[src/rtl/alu_mul_seq.sv]
// Multi-cycle 16x16 shift-and-add multiplier that borrows the external ALU16 for
// every add and doubling step. It returns the low 16 bits of a*b.
module alu_mul_seq #(
    parameter bit EARLY_EXIT = 1'b1
) (
    input  logic        clk,
    input  logic        rst_n,
    input  logic        start,
    input  logic [15:0] a,
    input  logic [15:0] b,
    output logic        busy,
    output logic        done,
    output logic [15:0] product,
    output logic [15:0] alu_x,
    output logic [15:0] alu_y,
    output logic        alu_zx,
    output logic        alu_nx,
    output logic        alu_zy,
    output logic        alu_ny,
    output logic        alu_f,
    output logic        alu_no,
    input  logic [15:0] alu_out,
    input  logic        alu_zr,
    input  logic        alu_ng
);

    typedef enum logic [1:0] {
        S_IDLE,
        S_ADD,
        S_DBL,
        S_DONE
    } state_t;

    state_t      state, state_nxt;
    logic [15:0] acc;
    logic [15:0] mcand;
    logic [15:0] mult;
    logic [4:0]  cnt;

    // The ALU flags carry no information that this sequencer needs.
    logic unused_flags;
    assign unused_flags = &{1'b0, alu_zr, alu_ng};

    // NOTE: sequential state uses <= so that every register samples pre-edge values.
    always_ff @(posedge clk) begin
        if (!rst_n) begin
            state <= S_IDLE;
            acc   <= '0;
            mcand <= '0;
            mult  <= '0;
            cnt   <= '0;
        end else begin
            state <= state_nxt;
            case (state)
                S_IDLE: begin
                    if (start) begin
                        acc   <= '0;
                        mcand <= a;
                        mult  <= b;
                        cnt   <= '0;
                    end
                end
                S_ADD: acc <= alu_out;
                S_DBL: begin
                    mcand <= alu_out;
                    mult  <= mult >> 1;
                    cnt   <= cnt + 5'd1;
                end
                default: ;
            endcase
        end
    end

    // NOTE: every always_comb output gets a default first, so no path can infer a latch.
    always_comb begin
        state_nxt = state;
        alu_x     = '0;
        alu_y     = '0;
        alu_zx    = 1'b0;
        alu_nx    = 1'b0;
        alu_zy    = 1'b0;
        alu_ny    = 1'b0;
        alu_f     = 1'b0;
        alu_no    = 1'b0;
        case (state)
            S_IDLE: begin
                if (start) begin
                    if (EARLY_EXIT && b == 16'd0) state_nxt = S_DONE;
                    else if (b[0])                state_nxt = S_ADD;
                    else                          state_nxt = S_DBL;
                end
            end
            S_ADD: begin
                alu_x     = acc;
                alu_y     = mcand;
                alu_f     = 1'b1;
                state_nxt = S_DBL;
            end
            S_DBL: begin
                alu_x = mcand;
                alu_y = mcand;
                alu_f = 1'b1;
                // mult[15:1] is the multiplier that remains after this shift.
                if ((EARLY_EXIT && mult[15:1] == 15'd0) || cnt == 5'd15) state_nxt = S_DONE;
                else if (mult[1])                                         state_nxt = S_ADD;
                else                                                      state_nxt = S_DBL;
            end
            S_DONE: state_nxt = S_IDLE;
            default: state_nxt = S_IDLE;
        endcase
    end

    assign busy    = (state == S_ADD) || (state == S_DBL);
    assign done    = (state == S_DONE);
    assign product = acc;

endmodule
[config.mk]
export PLATFORM = ihp-sg13g2
export DESIGN_NAME = alu_mul_seq
export DESIGN_NICKNAME = d
export VERILOG_FILES = /design/src/rtl/alu_mul_seq.sv
export SDC_FILE = /design/constraint.sdc
export NUM_CORES = 1
export LEC_CHECK = 0
export ABC_AREA = 1
export BUFFER_PORTS_ARGS = -buffer_cell sg13g2_buf_4
export CELL_PAD_IN_SITES_DETAIL_PLACEMENT = 0
export CELL_PAD_IN_SITES_GLOBAL_PLACEMENT = 1
export CORE_ASPECT_RATIO = 2
export CORE_MARGIN = 20
export CORE_UTILIZATION = 39
export DETAILED_ROUTE_END_ITERATION = 16
export PLACE_DENSITY_LB_ADDON = 0.12
export SLEW_MARGIN = 20
export SYNTH_ARGS = -nofsm -noshare
export SYNTH_HDL_FRONTEND = slang
export SYNTH_SLANG_ARGS = --single-unit
[constraint.sdc]
create_clock -name clk -period 1 [get_ports clk]
set_input_delay 0.15 -clock clk [delete_from_list [all_inputs] [get_ports clk]]
set_output_delay 0.15 -clock clk [all_outputs]
set_load 0.02 [all_outputs]
[ihp-sg13g2_excerpts/config.mk]
# From ihp-sg13g2/config.mk (excerpt)
# A value set with ?= is a default, which the design's own settings replace.
export DONT_USE_CELLS += \
sg13g2_lgcp_1 \
sg13g2_sighold \
sg13g2_slgcp_1 \
sg13g2_dfrbp_2
export MIN_ROUTING_LAYER    ?= Metal2
export MAX_ROUTING_LAYER    ?= Metal5
[ihp-sg13g2_excerpts/tech.lef]
# From ihp-sg13g2/lef/sg13g2_tech.lef (excerpt)
LAYER Metal1
  TYPE ROUTING ;
  DIRECTION HORIZONTAL ;
  PITCH 0.42 ;
  WIDTH 0.16 ;
END Metal1
LAYER Metal2
  TYPE ROUTING ;
  DIRECTION VERTICAL ;
  PITCH 0.48 ;
  WIDTH 0.20 ;
END Metal2
LAYER Metal3
  TYPE ROUTING ;
  DIRECTION HORIZONTAL ;
  PITCH 0.42 ;
  WIDTH 0.20 ;
END Metal3
LAYER Metal4
  TYPE ROUTING ;
  DIRECTION VERTICAL ;
  PITCH 0.48 ;
  WIDTH 0.20 ;
END Metal4
LAYER Metal5
  TYPE ROUTING ;
  DIRECTION HORIZONTAL ;
  PITCH 0.42 ;
  WIDTH 0.20 ;
END Metal5
# From ihp-sg13g2/lef/sg13g2_stdcell.lef (excerpt)
SITE CoreSite
  CLASS CORE ;
  SIZE 0.48 BY 3.78 ;
END CoreSite
[ihp-sg13g2_excerpts/setRC.tcl]
# From ihp-sg13g2/setRC.tcl (excerpt)
# Resistance in kohm and capacitance in pF, per um of wire. Final timing uses extracted values instead.
set_layer_rc -layer Metal2 -resistance 2.53519E-03 -capacitance 1.69121E-04
set_layer_rc -layer Metal3 -resistance 1.54329E-03 -capacitance 1.82832E-04
set_layer_rc -layer Metal4 -resistance 6.31424E-04 -capacitance 1.66454E-04
set_layer_rc -layer Metal5 -resistance 6.84051E-04 -capacitance 8.57431E-05
set_wire_rc -signal -resistance 2.07259E-03 -capacitance 1.73072E-04
set_wire_rc -clock -resistance 2.48603E-03 -capacitance 1.44812E-04
[ihp-sg13g2_excerpts/cells.lib]
/* Excerpt of the cell library that the flow read, with its values unchanged. Cells: for some kinds
   of gate, the type with the most total area after synthesis of run 1. Some cells of the worst
   setup path after layout of run 1 are included. Some of that path's arcs have their delay table,
   in full. Further tables are examples, with their first few index points only. Other cells,
   attributes and tables are omitted. */
/* ihp-sg13g2/lib/sg13g2_stdcell_typ_1p20V_25C.lib */
library (sg13g2_stdcell_typ_1p20V_25C) {
  delay_model : table_lookup;
  capacitive_load_unit (1,pf);
  leakage_power_unit : "1pW";
  time_unit : "1ns";
  voltage_unit : "1V";
  nom_temperature : 25;
  nom_voltage : 1.2;
  operating_conditions (sg13g2_stdcell_typ_1p20V_25C) {
    process : 1;
    temperature : 25;
    voltage : 1.2;
  }
  power_lut_template (POWER_7x7ds1) {
    variable_1 : input_transition_time;
    variable_2 : total_output_net_capacitance;
  }
  lu_table_template (TIMING_DELAY_7x7ds1) {
    variable_1 : input_net_transition;
    variable_2 : total_output_net_capacitance;
  }
  power_lut_template (passive_POWER_7x1ds1) {
    variable_1 : input_transition_time;
  }
  cell (sg13g2_a21oi_1) {
    area : 9.072;
    cell_leakage_power : 114.477;
    pin (Y) {
      direction : "output";
      function : "!((A1*A2)+B1)";
      internal_power () {
        related_pin : "B1";
        rise_power (POWER_7x7ds1) {
          index_1 ("0.0186, 0.0966, 0.174");
          index_2 ("0.001, 0.0234");
          values ( \
            "0.00220478, 0.00264468", \
            "0.00214634, 0.00240001", \
            "0.00229774, 0.00232475" \
          );
        }
      }
    }
    pin (A1) {
      direction : "input";
      capacitance : 0.00301392;
      rise_capacitance : 0.00298592;
      fall_capacitance : 0.00304192;
    }
    pin (A2) {
      direction : "input";
      capacitance : 0.00304949;
      rise_capacitance : 0.00309582;
      fall_capacitance : 0.00300316;
    }
    pin (B1) {
      direction : "input";
      capacitance : 0.00287829;
      rise_capacitance : 0.0029488;
      fall_capacitance : 0.00280779;
    }
  }
  cell (sg13g2_buf_2) {
    area : 9.072;
    pin (X) {
      direction : "output";
      function : "A";
      timing () {
        related_pin : "A";
        timing_sense : positive_unate;
        timing_type : combinational;
        cell_fall (TIMING_DELAY_7x7ds1) {
          index_1 ("0.0186, 0.0966, 0.174, 0.3294, 0.6408, 1.263, 2.5074");
          index_2 ("0.001, 0.0468, 0.078, 0.1296, 0.216, 0.36, 0.6");
          values ( \
            "0.0610477, 0.122568, 0.157706, 0.215185, 0.311077, 0.470558, 0.736255", \
            "0.0973287, 0.160149, 0.195372, 0.252816, 0.348678, 0.508213, 0.773823", \
            "0.121182, 0.185907, 0.221283, 0.278717, 0.374545, 0.533945, 0.799671", \
            "0.154834, 0.224317, 0.259635, 0.317004, 0.4127, 0.572011, 0.837483", \
            "0.200369, 0.278554, 0.314848, 0.371552, 0.466412, 0.625818, 0.890958", \
            "0.25536, 0.348347, 0.386094, 0.442896, 0.537948, 0.696205, 0.961124", \
            "0.323575, 0.436744, 0.478766, 0.539276, 0.635419, 0.794093, 1.05872" \
          );
        }
      }
    }
    pin (A) {
      direction : "input";
      capacitance : 0.00261926;
      rise_capacitance : 0.002663;
      fall_capacitance : 0.00257552;
    }
  }
  cell (sg13g2_dfrbpq_1) {
    area : 48.9888;
    cell_leakage_power : 510.516;
    pin (Q) {
      direction : "output";
      function : "IQ";
    }
    pin (CLK) {
      direction : "input";
      capacitance : 0.00276968;
      rise_capacitance : 0.00296935;
      fall_capacitance : 0.00253673;
      internal_power () {
        rise_power (passive_POWER_7x1ds1) {
          index_1 ("0.0186, 0.0966");
          values ( \
            "0.0110468, 0.0106605" \
          );
        }
      }
    }
    pin (D) {
      direction : "input";
      capacitance : 0.00141962;
      rise_capacitance : 0.00140953;
      fall_capacitance : 0.00142972;
    }
    pin (RESET_B) {
      direction : "input";
      capacitance : 0.00508666;
      rise_capacitance : 0.00509659;
      fall_capacitance : 0.00507838;
    }
    ff (IQ,IQN) {
      clear : "RESET_B'";
      clocked_on : "CLK";
      next_state : "D";
    }
  }
  cell (sg13g2_dfrbpq_2) {
    area : 50.8032;
    pin (Q) {
      direction : "output";
      function : "IQ";
      timing () {
        related_pin : "CLK";
        timing_sense : non_unate;
        timing_type : rising_edge;
        cell_fall (TIMING_DELAY_7x7ds1) {
          index_1 ("0.0186, 0.0966, 0.174, 0.3294, 0.6408, 1.263, 2.5074");
          index_2 ("0.001, 0.0468, 0.078, 0.1296, 0.216, 0.36, 0.6");
          values ( \
            "0.166796, 0.229169, 0.264228, 0.321604, 0.417295, 0.576601, 0.841756", \
            "0.204373, 0.266674, 0.301771, 0.359087, 0.454836, 0.614001, 0.879566", \
            "0.229688, 0.291984, 0.327085, 0.384473, 0.480137, 0.639458, 0.904642", \
            "0.266348, 0.328652, 0.363775, 0.42114, 0.516847, 0.676008, 0.941281", \
            "0.317347, 0.379652, 0.414753, 0.472102, 0.567793, 0.727, 0.992259", \
            "0.386113, 0.448498, 0.483598, 0.540978, 0.636648, 0.795895, 1.06114", \
            "0.47277, 0.535037, 0.570129, 0.627507, 0.723248, 0.882508, 1.14765" \
          );
        }
      }
    }
    pin (CLK) {
      direction : "input";
      capacitance : 0.00277906;
      rise_capacitance : 0.00297907;
      fall_capacitance : 0.00254571;
    }
    pin (D) {
      direction : "input";
      capacitance : 0.00142328;
      rise_capacitance : 0.00141333;
      fall_capacitance : 0.00143324;
    }
    pin (RESET_B) {
      direction : "input";
      capacitance : 0.00513072;
      rise_capacitance : 0.00514108;
      fall_capacitance : 0.00512209;
    }
    ff (IQ,IQN) {
      clear : "RESET_B'";
      clocked_on : "CLK";
      next_state : "D";
    }
  }
  cell (sg13g2_o21ai_1) {
    area : 9.072;
    cell_leakage_power : 126.64;
    pin (Y) {
      direction : "output";
      function : "!((A1+A2)*B1)";
    }
    pin (A1) {
      direction : "input";
      capacitance : 0.00337155;
      rise_capacitance : 0.00346418;
      fall_capacitance : 0.00327892;
    }
    pin (A2) {
      direction : "input";
      capacitance : 0.0033406;
      rise_capacitance : 0.00352754;
      fall_capacitance : 0.00315366;
    }
    pin (B1) {
      direction : "input";
      capacitance : 0.00320963;
      rise_capacitance : 0.00329962;
      fall_capacitance : 0.00311964;
    }
  }
}
**Cells and area after synthesis of run 1, for the excerpt's cell types**

Instances and area:

| cell type | count | area (um2) |
|---|---|---|
| dfrbpq_1 | 54 | 2645.4 |
| a21oi_1 | 63 | 571.5 |
| o21ai_1 | 51 | 462.7 |
| buf_2 | 12 | 108.9 |
| types not in the excerpt (22) | 204 | 1655.9 |
| total | 384 | 5444.4 |

**Slew, load and delay along the final worst setup path of run 1**

With extracted wires. A load is pins plus wire; the timer also models wire resistance, so a delay can differ from the table's value at that load.

- Path type: register to output
- Launch clock arrival: 0.1732 ns

Arc by arc:

| cell type | timing arc | edges | input wire delay (ns) | input slew (ns) | load capacitance (pF) | cell delay (ns) | output arrival (ns) |
|---|---|---|---|---|---|---|---|
| dfrbpq_2 | CLK->Q | rise->fall | 0.0000 | 0.0303 | 0.0128 | 0.1884 | 0.3616 |
| buf_2 | A->X | fall->fall | 0.0001 | 0.0328 | 0.0079 | 0.0770 | 0.4387 |
| nor2_2 | A->Y | fall->rise | 0.0001 | 0.0255 | 0.0212 | 0.1023 | 0.5410 |
| buf_8 | A->X | rise->rise | 0.0001 | 0.1034 | 0.0854 | 0.1290 | 0.6702 |
| buf_1 | A->X | rise->rise | 0.0007 | 0.0562 | 0.0100 | 0.0922 | 0.7630 |
| nand2_2 | A->Y | rise->fall | 0.0001 | 0.0500 | 0.0037 | 0.0427 | 0.8058 |
| o21ai_1 | B1->Y | fall->rise | 0.0000 | 0.0295 | 0.0065 | 0.0492 | 0.8550 |
| buf_4 | A->X | rise->rise | 0.0001 | 0.0981 | 0.0266 | 0.1342 | 0.9893 |

- Arrival time: 0.9898 ns
- Required time: 0.8500 ns
- Slack: -0.1398 ns

==> reports/metrics.yaml, run 1 <==
status: "complete, but fails checks"
worstSetupPathType: "reg -> out"
tightestPinTransition_ns: 0.1736
syn_avg_cell_area_um2: 14.18
clkTransAtPathRegs_ns: 0.03
slowest_stage: "dfrbpq_2"
rows: 43
synth-seq-area-share: 0.4859
drt-initial-drc-count: 157
root_buffer: "buf_8"
hold-worst-slack_ns: 0.1637
via_count: 3076
maxCapViolCount: 0
p_leak_nw: 364.7
h-tree-depth: 3
viasPerCell: 5.110
start_util: 0.4034
grtUsageTotal: 0.07414
grt_start_max_net_pins: 9
nFillCells: 768
cts_buffer_depth: 2
drv_fanout: 0
finalHoldViolations: 0
critPathMaxStageDelay_ns: 0.19
cts_buffers: 9
layout-drive-gt1-share: 0.3555
final_antenna_net_count: 0
coreArea_um2: 13500
worstPathArrival_ns: 0.99
crit_chain: "buf_2 -> nor2_2 -> buf_8 -> buf_1 -> nand2_2 -> o21ai_1 -> buf_4"
drv_slew: 0
path_max_fanout: 7
tap_cells: 0
die_y_um: 207.1
min_path_type: "in -> reg"
ys_warn_count: 1
synth_cells: 384
worstPathRequired_ns: 0.85
period_share: 1.140
rsz0062_at_grt: "yes"
multi_input_area_um2: 2455
p_sw_frac: 0.2177
io_pins: 109
drt_pass1_iterations: 5
area_growth_pct: 57.68
relSlewSlack: 0.9308
combPwrFrac: 0.233
netlist_area_um2: 5445
final.setup.worst_slack_ns: -0.1398
place.gp.congestion: 0.5950
post-route-drc-count: 0
violations: "negative setup slack"
die-area_um2: 25590
grt_pass1_vias: 3047
powerDensity_nw_per_um2: 673.8
synth_cell_types: 26
start_kind: "flip-flop"
layout.area.seq_um2: 2649
r2r-start: "state[0]"
p_switching_mw: 1.259
antenna_found_initial: 0
clkPwrFrac: 0.203
routed_wl_um: 13920
ys_seq_elements: 54
ir_drop_uv: 5827
dp.final_hpwl_um: 11070
setup_viol: 61
final_util: 0.6361
grt_overflow_total: 0
grt_pass1_wl_um: 20580
fin_crit_ns: 1.140
timing.fmax_ghz: 0.8774
fin_worst_skew_ns: 0.001636
routedWlPerCell_um: 23.13
cts_sinks: 54
startpoint: "state[1]"
die_w_um: 123.6
final_nets: 655
p_seq_frac: 0.564
p_int_mw: 4.525
hp-start: "rst_n"
cts_tree: "done"
clock_latency_ns: 0.17
io_buffers: 101
cp-end-kind: "output port"
antenna_cells_inserted: 0
worst max-delay path: cells and delay by family, from the launching register on:
kind | cells | cell delay (ns)
AO/OA/AOI/OAI | 1 | 0.05
buffers and inverters | 4 | 0.43
flip-flops | 1 | 0.19
AND/OR/NAND/NOR | 2 | 0.14
cell usage in the layout (no fill, tap or decap), drive strengths merged:
cell / netlist / final
a21oi: 63 / 63
a22oi: 17 / 17
and2: 1 / 1
buf: 30 / 189
dfrbpq: 54 / 54
inv: 32 / 34
nand2: 33 / 33
nand2b: 2 / 2
nand3: 4 / 4
nand3b: 1 / 1
nor2: 64 / 64
nor2b: 27 / 27
nor3: 3 / 3
o21ai: 51 / 51
tiehi: 1 / 54
tielo: 1 / 5
logic make-up (layout without fill, tap and decap cells):
family	count (synthesis)	after routing	share of synthesized area
other	2	59	0.002666
AOI/OAI and AO/OA	131	131	0.2238
DFF	54	54	0.4859
and+or+nand+nor	135	135	0.1996
buffers and inverters	62	223	0.08798
power groups by stage:
stage               Clock (mW)  Sequential [mW]  Combinational, mW
floorplan                    0             3.27              0.569
global placement             0             3.28               1.10
detailed placement           0             3.28               1.11
CTS                       1.21             3.26               1.25
global route              1.28             3.27               1.45
finish                    1.18             3.26               1.35
sequential cells by signal, indices dropped and copies added (netlist names):
| signal | flops |
|---|---|
| mult | 15 |
| cnt | 5 |
| mcand | 16 |
| product | 16 |
| state | 2 |
cells in the mapped netlist:
cell type,n,share of area
nor2b_1,26,0.043
nand2_1,31,0.041
nor3_1,2,0.0033
nor2b_2,1,0.0023
buf_8,1,0.0043
a21oi_1,63,0.10
o21ai_1,51,0.085
buf_4,5,0.013
nor2_2,3,0.0060
nand2b_2,1,0.0027
nand2b_1,1,0.0017
nand3b_1,1,0.0023
a22oi_1,17,0.034
buf_1,12,0.016
inv_1,29,0.029
buf_2,12,0.020
and2_1,1,0.0017
inv_4,2,0.0040
tielo,1,0.0013
nand2_2,2,0.0040
nor2_1,61,0.081
tiehi,1,0.0013
nor3_2,1,0.0030
nand3_1,4,0.0067
dfrbpq_1,54,0.49
inv_2,1,0.0013
path summary, 6_finish.rpt:
kind,slack (ns),endpoint,depth (start not counted)
setup / recovery,-0.14,alu_x[7],7
hold / removal,0.16,mult[7],3
setup reg to reg,-0.07,mult[9],10
hold reg to reg,0.29,cnt[4],1
repair_timing:
action | CTS | global route
hold buffers | 0 | 0
setup endpoints to repair | 49 | 77
gates resized for setup | 45 | 48
pin swaps | 7 | 9
setup buffers | 18 | 5
metrics by stage:
step / worst slack, ns / setup TNS [ns] / power (mW) / std cells / instance area (um2)
2_1_floorplan: 0.01579 / 0 / 3.839 / 441 / 5862
3_3_place_gp: -0.01782 / -0.1123 / 4.373 / 571 / 7731
3_5_place_dp: -0.04253 / -0.4605 / 4.397 / 571 / 7731
4_1_cts: -0.1234 / -3.202 / 5.713 / 597 / 8315
5_1_grt: -0.1951 / -8.248 / 6.006 / 602 / 8586
6_report: -0.1398 / -4.509 / 5.785 / 602 / 8586
area by class of cell:
class	count	share of cell area
sequential	54	0.3085
timing repair buffer	180	0.3054
multi-input combinational	266	0.2859
tie	59	0.04987
clock buffer	9	0.02473
inverter	32	0.02430
clock inverter	2	0.001268
layer usage:
metal | wire (um) | part of all wire | track usage | vias to the layer above
Metal5 | 0 | 0 | 0 | -
Metal4 | 272 | 0.020 | 0 | 0
Metal3 | 5517 | 0.40 | 0.1057 | 31
Metal2 | 8132 | 0.58 | 0.2041 | 1354
Metal1 | - | - | - | 1691
(Power assumes the default switching activity.)
==> run 2: changes to the inputs <==
--- a/config.mk
+++ b/config.mk
@@ -8,4 +8,5 @@
 export ABC_AREA = 1
 export BUFFER_PORTS_ARGS = -buffer_cell sg13g2_buf_4
+export CAP_MARGIN = 20
 export CELL_PAD_IN_SITES_DETAIL_PLACEMENT = 0
 export CELL_PAD_IN_SITES_GLOBAL_PLACEMENT = 1
==> constraint.sdc (replaced) <==
create_clock -name clk -period 1 [get_ports clk]
set_input_delay 0.2 -clock clk [delete_from_list [all_inputs] [get_ports clk]]
set_output_delay 0.2 -clock clk [all_outputs]
set_load 0.02 [all_outputs]
==> run 2 against run 1 <==
The flow still finishes with violations (negative setup slack). Non-clock buffer count grew 8. Clock-buffer cell count rose by 5. Cell area is 4.4% higher. Critical endpoint is now alu_x[8].
==> reports/metrics.yaml, run 2 (synthesized netlist as in run 1, its figures left out) <==
finalNonFillerCells: 615  # +2.2%
drv_slew: 0  # unchanged
powerDensity_nw_per_um2: 668.6  # -0.76%
area_growth_pct: 64.61
die-area_um2: 25590  # unchanged
cts_buffers: 9  # unchanged
final_nets: 663  # +1.2%
dp.final_hpwl_um: 11150  # +0.74%
drt-initial-drc-count: 107  # -32%
final_cell_mix: "buf_4 (96), tiehi (54), dfrbpq_1 (52), o21ai_1 (51), a21oi_1 (51)"
setup_viol: 51  # -16%
final_common_cell: "buf_4"
grt_overflow_total: 0  # unchanged
status: "complete, but fails checks"
final_antenna_net_count: 0  # unchanged
min_path_type: "in -> reg"
maxCapViolCount: 0  # unchanged
r2r_end: "mult[2]"
finalHoldViolations: 0  # unchanged
layout-drive-gt1-share: 0.3545  # -0.001010
place.gp.congestion: 0.5875  # -1.3%
root_buffer: "buf_8"
final.setup.worst_slack_ns: -0.1841  # -0.04431 ns
io_buffers: 101  # unchanged
tap_cells: 0  # unchanged
cts_buffer_depth: 2  # unchanged
nFillCells: 713  # -7.2%
wl_metal2_um: 8651  # +6.4%
antenna_found_initial: 0  # unchanged
tightestPinTransition_ns: 0.1945  # +0.02091 ns
dr_wl_metal3_um: 5338  # -3.2%
worstPathArrival_ns: 0.98  # about the same
clock_latency_ns: 0.18  # about the same
io_pins: 109  # unchanged
routedWlPerCell_um: 23.09  # -0.14%
rrSetupSlack_ns: -0.06  # about the same
h-tree-depth: 3  # unchanged
cts_hold_buf: 0  # unchanged
routed_wl_um: 14200  # +2.0%
violations: "negative setup slack"
post-route-drc-count: 0  # unchanged
p_leak_nw: 358.2  # -1.8%
viasPerCell: 5.024  # -1.7%
die_y_um: 207.1  # unchanged
worstHoldEndpoint: "mult[15]"
highest_layer: "Metal5"
antenna_cells_inserted: 0  # unchanged
clkTransAtPathRegs_ns: 0.03  # about the same
worstSetupPathType: "reg -> out"
start_kind: "flip-flop"
relSlewSlack: 0.9224  # -0.008340
holdPathStages: 3  # unchanged
worstPathRequired_ns: 0.80  # -0.05 ns
ir_drop_uv: 5201  # -11%
fin_crit_ns: 1.184  # +0.04431 ns
cp-end-kind: "output port"
drv_fanout: 0  # unchanged
dp.cells: 578  # +1.2%
grt_pass1_wl_um: 21250  # +3.3%
path_max_fanout: 8  # +1
timing.fmax_ghz: 0.8445  # -3.7%
rsz0062_at_grt: "yes"
power_mw: 5.993  # +3.6%
die_w_um: 123.6  # unchanged
grt_start_max_net_pins: 9  # unchanged
period_share: 1.184  # +0.04431
fin_worst_skew_ns: 0.003064  # +0.001428 ns
rr_worst_depth: 8  # -2
r2r-start: "state[0]"
cts_sinks: 54  # unchanged
drt_pass1_iterations: 4  # -1
coreArea_um2: 13500  # unchanged
grtUsageTotal: 0.07661  # +0.002474
wl_metal4_um: 204  # -25%
via_count: 3090  # +0.46%
rows: 43  # unchanged
hp-start: "b[15]"
start_util: 0.4034  # unchanged
cts_tree: "done"
grt_pass1_vias: 3139  # +3.0%
## run 2: cell types whose count changed in the layout (fill, tap and decap cells not counted), moves of 5 or more
cell and change:
a21oi_1 -9, buf_16 +8, nor2b_1 -5, buf_1 +20, nor2b_2 +5, a21oi_2 +9
buf_2 -10
## run 2: routing by layer
layer   up-vias  global-route usage
Metal3       28             0.09886
Metal4        2                   0
Metal2     1351              0.2251
Metal5        -                   0
Metal1     1709                   -
## run 2: critical path, cell delays in order (launching register included)
cell and delay (ns):
dfrbpq_2 0.20, inv_2 0.04, nor2_2 0.08, buf_8 0.11, buf_16 0.07, buf_16 0.07
nand2_2 0.05, o21ai_1 0.06, buf_4 0.14
## run 2: final cells by class
class	count	area (um2)	area share
clock buffer	14	248.6	0.02773
clock inverter	2	10.89	0.001215
inverter	32	208.7	0.02328
multi-input combinational	266	2506	0.2796
sequential	54	2649	0.2955
tie	59	428.2	0.04777
timing repair buffer	188	2912	0.3249
## run 2: through the flow
step / setup WS (ns) / area [um2] / utilization / setup TNS, ns / hold WS, ns
CTS: -0.1997 / 8662 / 0.6418 / -5.842 / 0.2011
floorplan: 0.002278 / 5864 / - / 0 / 0.2595
detailed placement: -0.1578 / 7847 / 0.5814 / -1.767 / 0.2863
global placement: 0.001751 / 7833 / 0.5803 / 0 / 0.2736
global route: -0.2531 / 8963 / 0.6641 / -10.07 / 0.2015
finish: -0.1841 / 8963 / 0.6641 / -5.658 / 0.2144
## run 2: what timing repair did
action,4_1_cts,5_1_grt
gates resized for setup,60,36
endpoints found under the setup margin,48,78
pin swaps,6,20
setup buffers,23,6
## run 2: worst max path at each step
stage,depth (start not counted),from,slack (ns),endpoint
3_5_place_dp,8,state[0],-0.16,alu_x[8]
2_1_floorplan,6,state[1],0.002,alu_x[10]
3_3_place_gp,7,state[1],0.002,alu_y[3]
4_1_cts,7,state[0],-0.20,alu_x[8]
5_1_grt,8,state[0],-0.25,alu_x[8]
6_report,8,state[0],-0.18,alu_x[8]
## run 2: where the power goes
part | total [mW] | internal (mW) | switching [mW]
clock network | 1.28 | 0.725 | 0.554
logic | 1.46 | 0.774 | 0.682
registers | 3.26 | 3.17 | 0.0874
total | 5.99 | 4.67 | 1.32
==> run 3: changes to the inputs <==
ABC_AREA = 0   (was 1)
CORE_UTILIZATION = 40   (was 39)
==> run 3 against run 2 <==
The run still ends with negative setup slack unresolved. Clock skew up 0.0010 ns. Largest power group unchanged. Clock power about the same. Register-to-register slack worse by 0.02 ns. Sequential power about the same. Maximum frequency up 3.5%.
==> reports/metrics.yaml, run 3 <==
status: "complete, but fails checks"
fin_worst_skew_ns: 0.004090  # +0.001026 ns
cts_sinks: 54  # unchanged
synth_top_area_cell: "dfrbpq_1"
worstSetupPathType: "reg -> out"
combPwrFrac: 0.270  # +0.027
fin_crit_ns: 1.144  # -0.03991 ns
worstPathRequired_ns: 0.80  # about the same
drt_pass1_iterations: 4  # unchanged
relSlewSlack: 0.9031  # -0.01929
die-area_um2: 25290  # -1.2%
grt_pass1_vias: 2918  # -7.0%
path_max_fanout: 8  # unchanged
ir_drop_uv: 3940  # -24%
via_count: 2878  # -6.9%
grtUsageTotal: 0.07395  # -0.002661
postPlaceCellArea_um2: 7646  # -2.6%
io_pins: 109  # unchanged
cts_tree: "done"
start_util: 0.4095  # +0.006131
drv_slew: 0  # unchanged
netlist.area_leader.share: 0.4815  # -0.004433
io_buffers: 101  # unchanged
synth_cell_types: 23  # -12%
antenna_found_initial: 0  # unchanged
muxShareOfSynthArea: 0.1090  # +0.1090
start_kind: "flip-flop"
final.setup.worst_slack_ns: -0.1442  # +0.03991 ns
final_util: 0.6674  # +0.003320
synth_cells: 342  # -11%
maxCapViolCount: 0  # unchanged
layout-drive-gt1-share: 0.3877  # +0.03321
synth-seq-area-share: 0.4815  # -0.004433
synth-xor-area-share: 0  # unchanged
area_growth_pct: 62.96
p_seq_frac: 0.526  # -0.018
tns_ns: -5.098  # +0.5605 ns
synth_comb_area_leader: "simple AND/OR/NAND/NOR gates"
powerDensity_nw_per_um2: 693.5  # +3.7%
place.gp.congestion: 0.5631  # -4.2%
synth_common_cells: "dfrbpq_1 (54), nor2_1 (44), a22oi_1 (35)"
final_nets: 600  # -9.5%
coreArea_um2: 13420  # -0.58%
ys_seq_elements: 54  # unchanged
p_sw_frac: 0.2143  # -0.006436
synth.top_cells.by_area: "dfrbpq_1 (48%), mux2_1 (11%), a22oi_1 (6.9%)"
h-tree-depth: 3  # unchanged
tightestPinTransition_ns: 0.2429  # +0.04837 ns
rows: 43  # unchanged
post-route-drc-count: 0  # unchanged
worstPathArrival_ns: 0.94  # -0.04 ns
synthFlopType: "dfrbpq_1"
grt_pass1_wl_um: 20280  # -4.5%
tap_cells: 0  # unchanged
netlist_area_um2: 5496  # +0.93%
clock_latency_ns: 0.18  # about the same
final_cell_mix: "buf_4 (75), buf_8 (68), tiehi (54), dfrbpq_1 (52), nor2_1 (39)"
final_common_cell: "buf_4"
yosysMostFrequentCell: "dfrbpq_1"
p_leak_nw: 363.1  # +1.4%
finalInstanceArea_um2: 8956  # about the same
cts_buffers: 9  # unchanged
p_switching_mw: 1.331  # +0.62%
grt_start_max_net_pins: 9  # unchanged
timing.fmax_ghz: 0.8740  # +3.5%
viasPerCell: 5.214  # +3.8%
clkTransAtPathRegs_ns: 0.03  # about the same
grt_overflow_total: 0  # unchanged
clkPwrFrac: 0.204  # -0.009
dp.final_hpwl_um: 10790  # -3.2%
cts_buffer_depth: 2  # unchanged
routed_wl_um: 13800  # -2.9%
min_path_type: "in -> reg"
ys_warn_count: 1  # unchanged
violations: "negative setup slack"
root_buffer: "buf_8"
final_antenna_net_count: 0  # unchanged
syn_avg_cell_area_um2: 16.07  # +13%
setup_viol: 69  # +35%
antenna_cells_inserted: 0  # unchanged
period_share: 1.144  # -0.03991
rrSetupSlack_ns: -0.08  # -0.02 ns
finalHoldViolations: 0  # unchanged
die_y_um: 205.8  # -0.64%
rsz0062_at_grt: "yes"
drt-initial-drc-count: 115  # +7.5%
synth-compound-area-share: 0.1101  # -0.1138
cp-end-kind: "output port"
p_int_mw: 4.880  # +4.5%
die_w_um: 122.9  # -0.54%
yosys.area_share.simple: 0.2232  # +0.02361
routedWlPerCell_um: 25.00  # +8.2%
drv_fanout: 0  # unchanged
-- run 3: cell types whose count changed after synthesis, moves of 7 or more --
cell / delta
mux2_1: +33
nor2_1: -17
a22oi_1: +18
nand2b_1: +17
and2_1: +16
inv_1: -9
o21ai_1: -47
buf_1: +7
a21oi_1: -47
nor2b_1: -9
nand2_1: -15
nor3_1: +17
-- run 3: logic make-up (layout without fill, tap and decap cells) --
family,Yosys count,in the layout
AOI/OAI and AO/OA,58,58
and+or+nand+nor,145,145
buffers and inverters,50,203
other,2,59
muxes,33,33
DFF,54,54
-- run 3: area by class of cell --
cell class	instances	area [um2]
clock inverter	2	10.89
sequential	54	2649
fill	684	4463
inverter	20	119.8
tie	59	428.2
multi-input combinational	236	2685
clock buffer	14	248.6
timing repair buffer	167	2814
-- run 3: metal layers --
metal	global-route usage	vias up	routed length, um
Metal5	0	-	0
Metal4	0.0001893	0	116
Metal3	0.09730	26	5106
Metal2	0.2151	1281	8576
Metal1	-	1571	-
-- run 3: worst max-delay path, cell delays in order (launching register included) --
cell	delay (ns)
dfrbpq_2	0.21
inv_4	0.03
nor2_2	0.05
buf_2	0.09
buf_8	0.09
buf_16	0.08
a22oi_1	0.07
inv_1	0.06
buf_8	0.08
-- run 3: final timing paths --
kind / from / to / depth (start not counted)
worst max-delay path: state[0] / alu_x[0] / 8
worst min-delay path: rst_n / state[1] / 3
worst max register to register: state[0] / state[0] / 9
worst min register to register: mcand[5] / mcand[5] / 2
-- run 3: power groups by stage --
| stage | combinational (mW) | sequential (mW) | clock (mW) |
|---|---|---|---|
| 3_3_place_gp | 1.22 | 3.28 | 0 |
| 2_1_floorplan | 0.714 | 3.26 | 0 |
| 5_1_grt | 1.79 | 3.28 | 1.37 |
| 4_1_cts | 1.40 | 3.25 | 1.29 |
| 6_report | 1.68 | 3.27 | 1.27 |
| 3_5_place_dp | 1.23 | 3.28 | 0 |
-- run 3: through the flow --
stage | hold slack [ns] | std cells | power, mW | setup WS (ns)
final | 0.1905 | 552 | 6.211 | -0.1442
after floorplan | 0.2826 | 399 | 3.977 | 0.005906
after global placement | 0.2916 | 517 | 4.495 | -0.03335
after detailed placement | 0.3009 | 517 | 4.511 | -0.06347
after CTS | 0.1740 | 545 | 5.946 | -0.1599
after global routing | 0.1758 | 552 | 6.439 | -0.2162
-- run 3: repair_timing --
item / in CTS / in global routing
setup buffers: 12 / 9
endpoints found under the setup margin: 45 / 80
pin swaps: 16 / 21
resized for setup: 45 / 89
hold buffers: 0 / 0
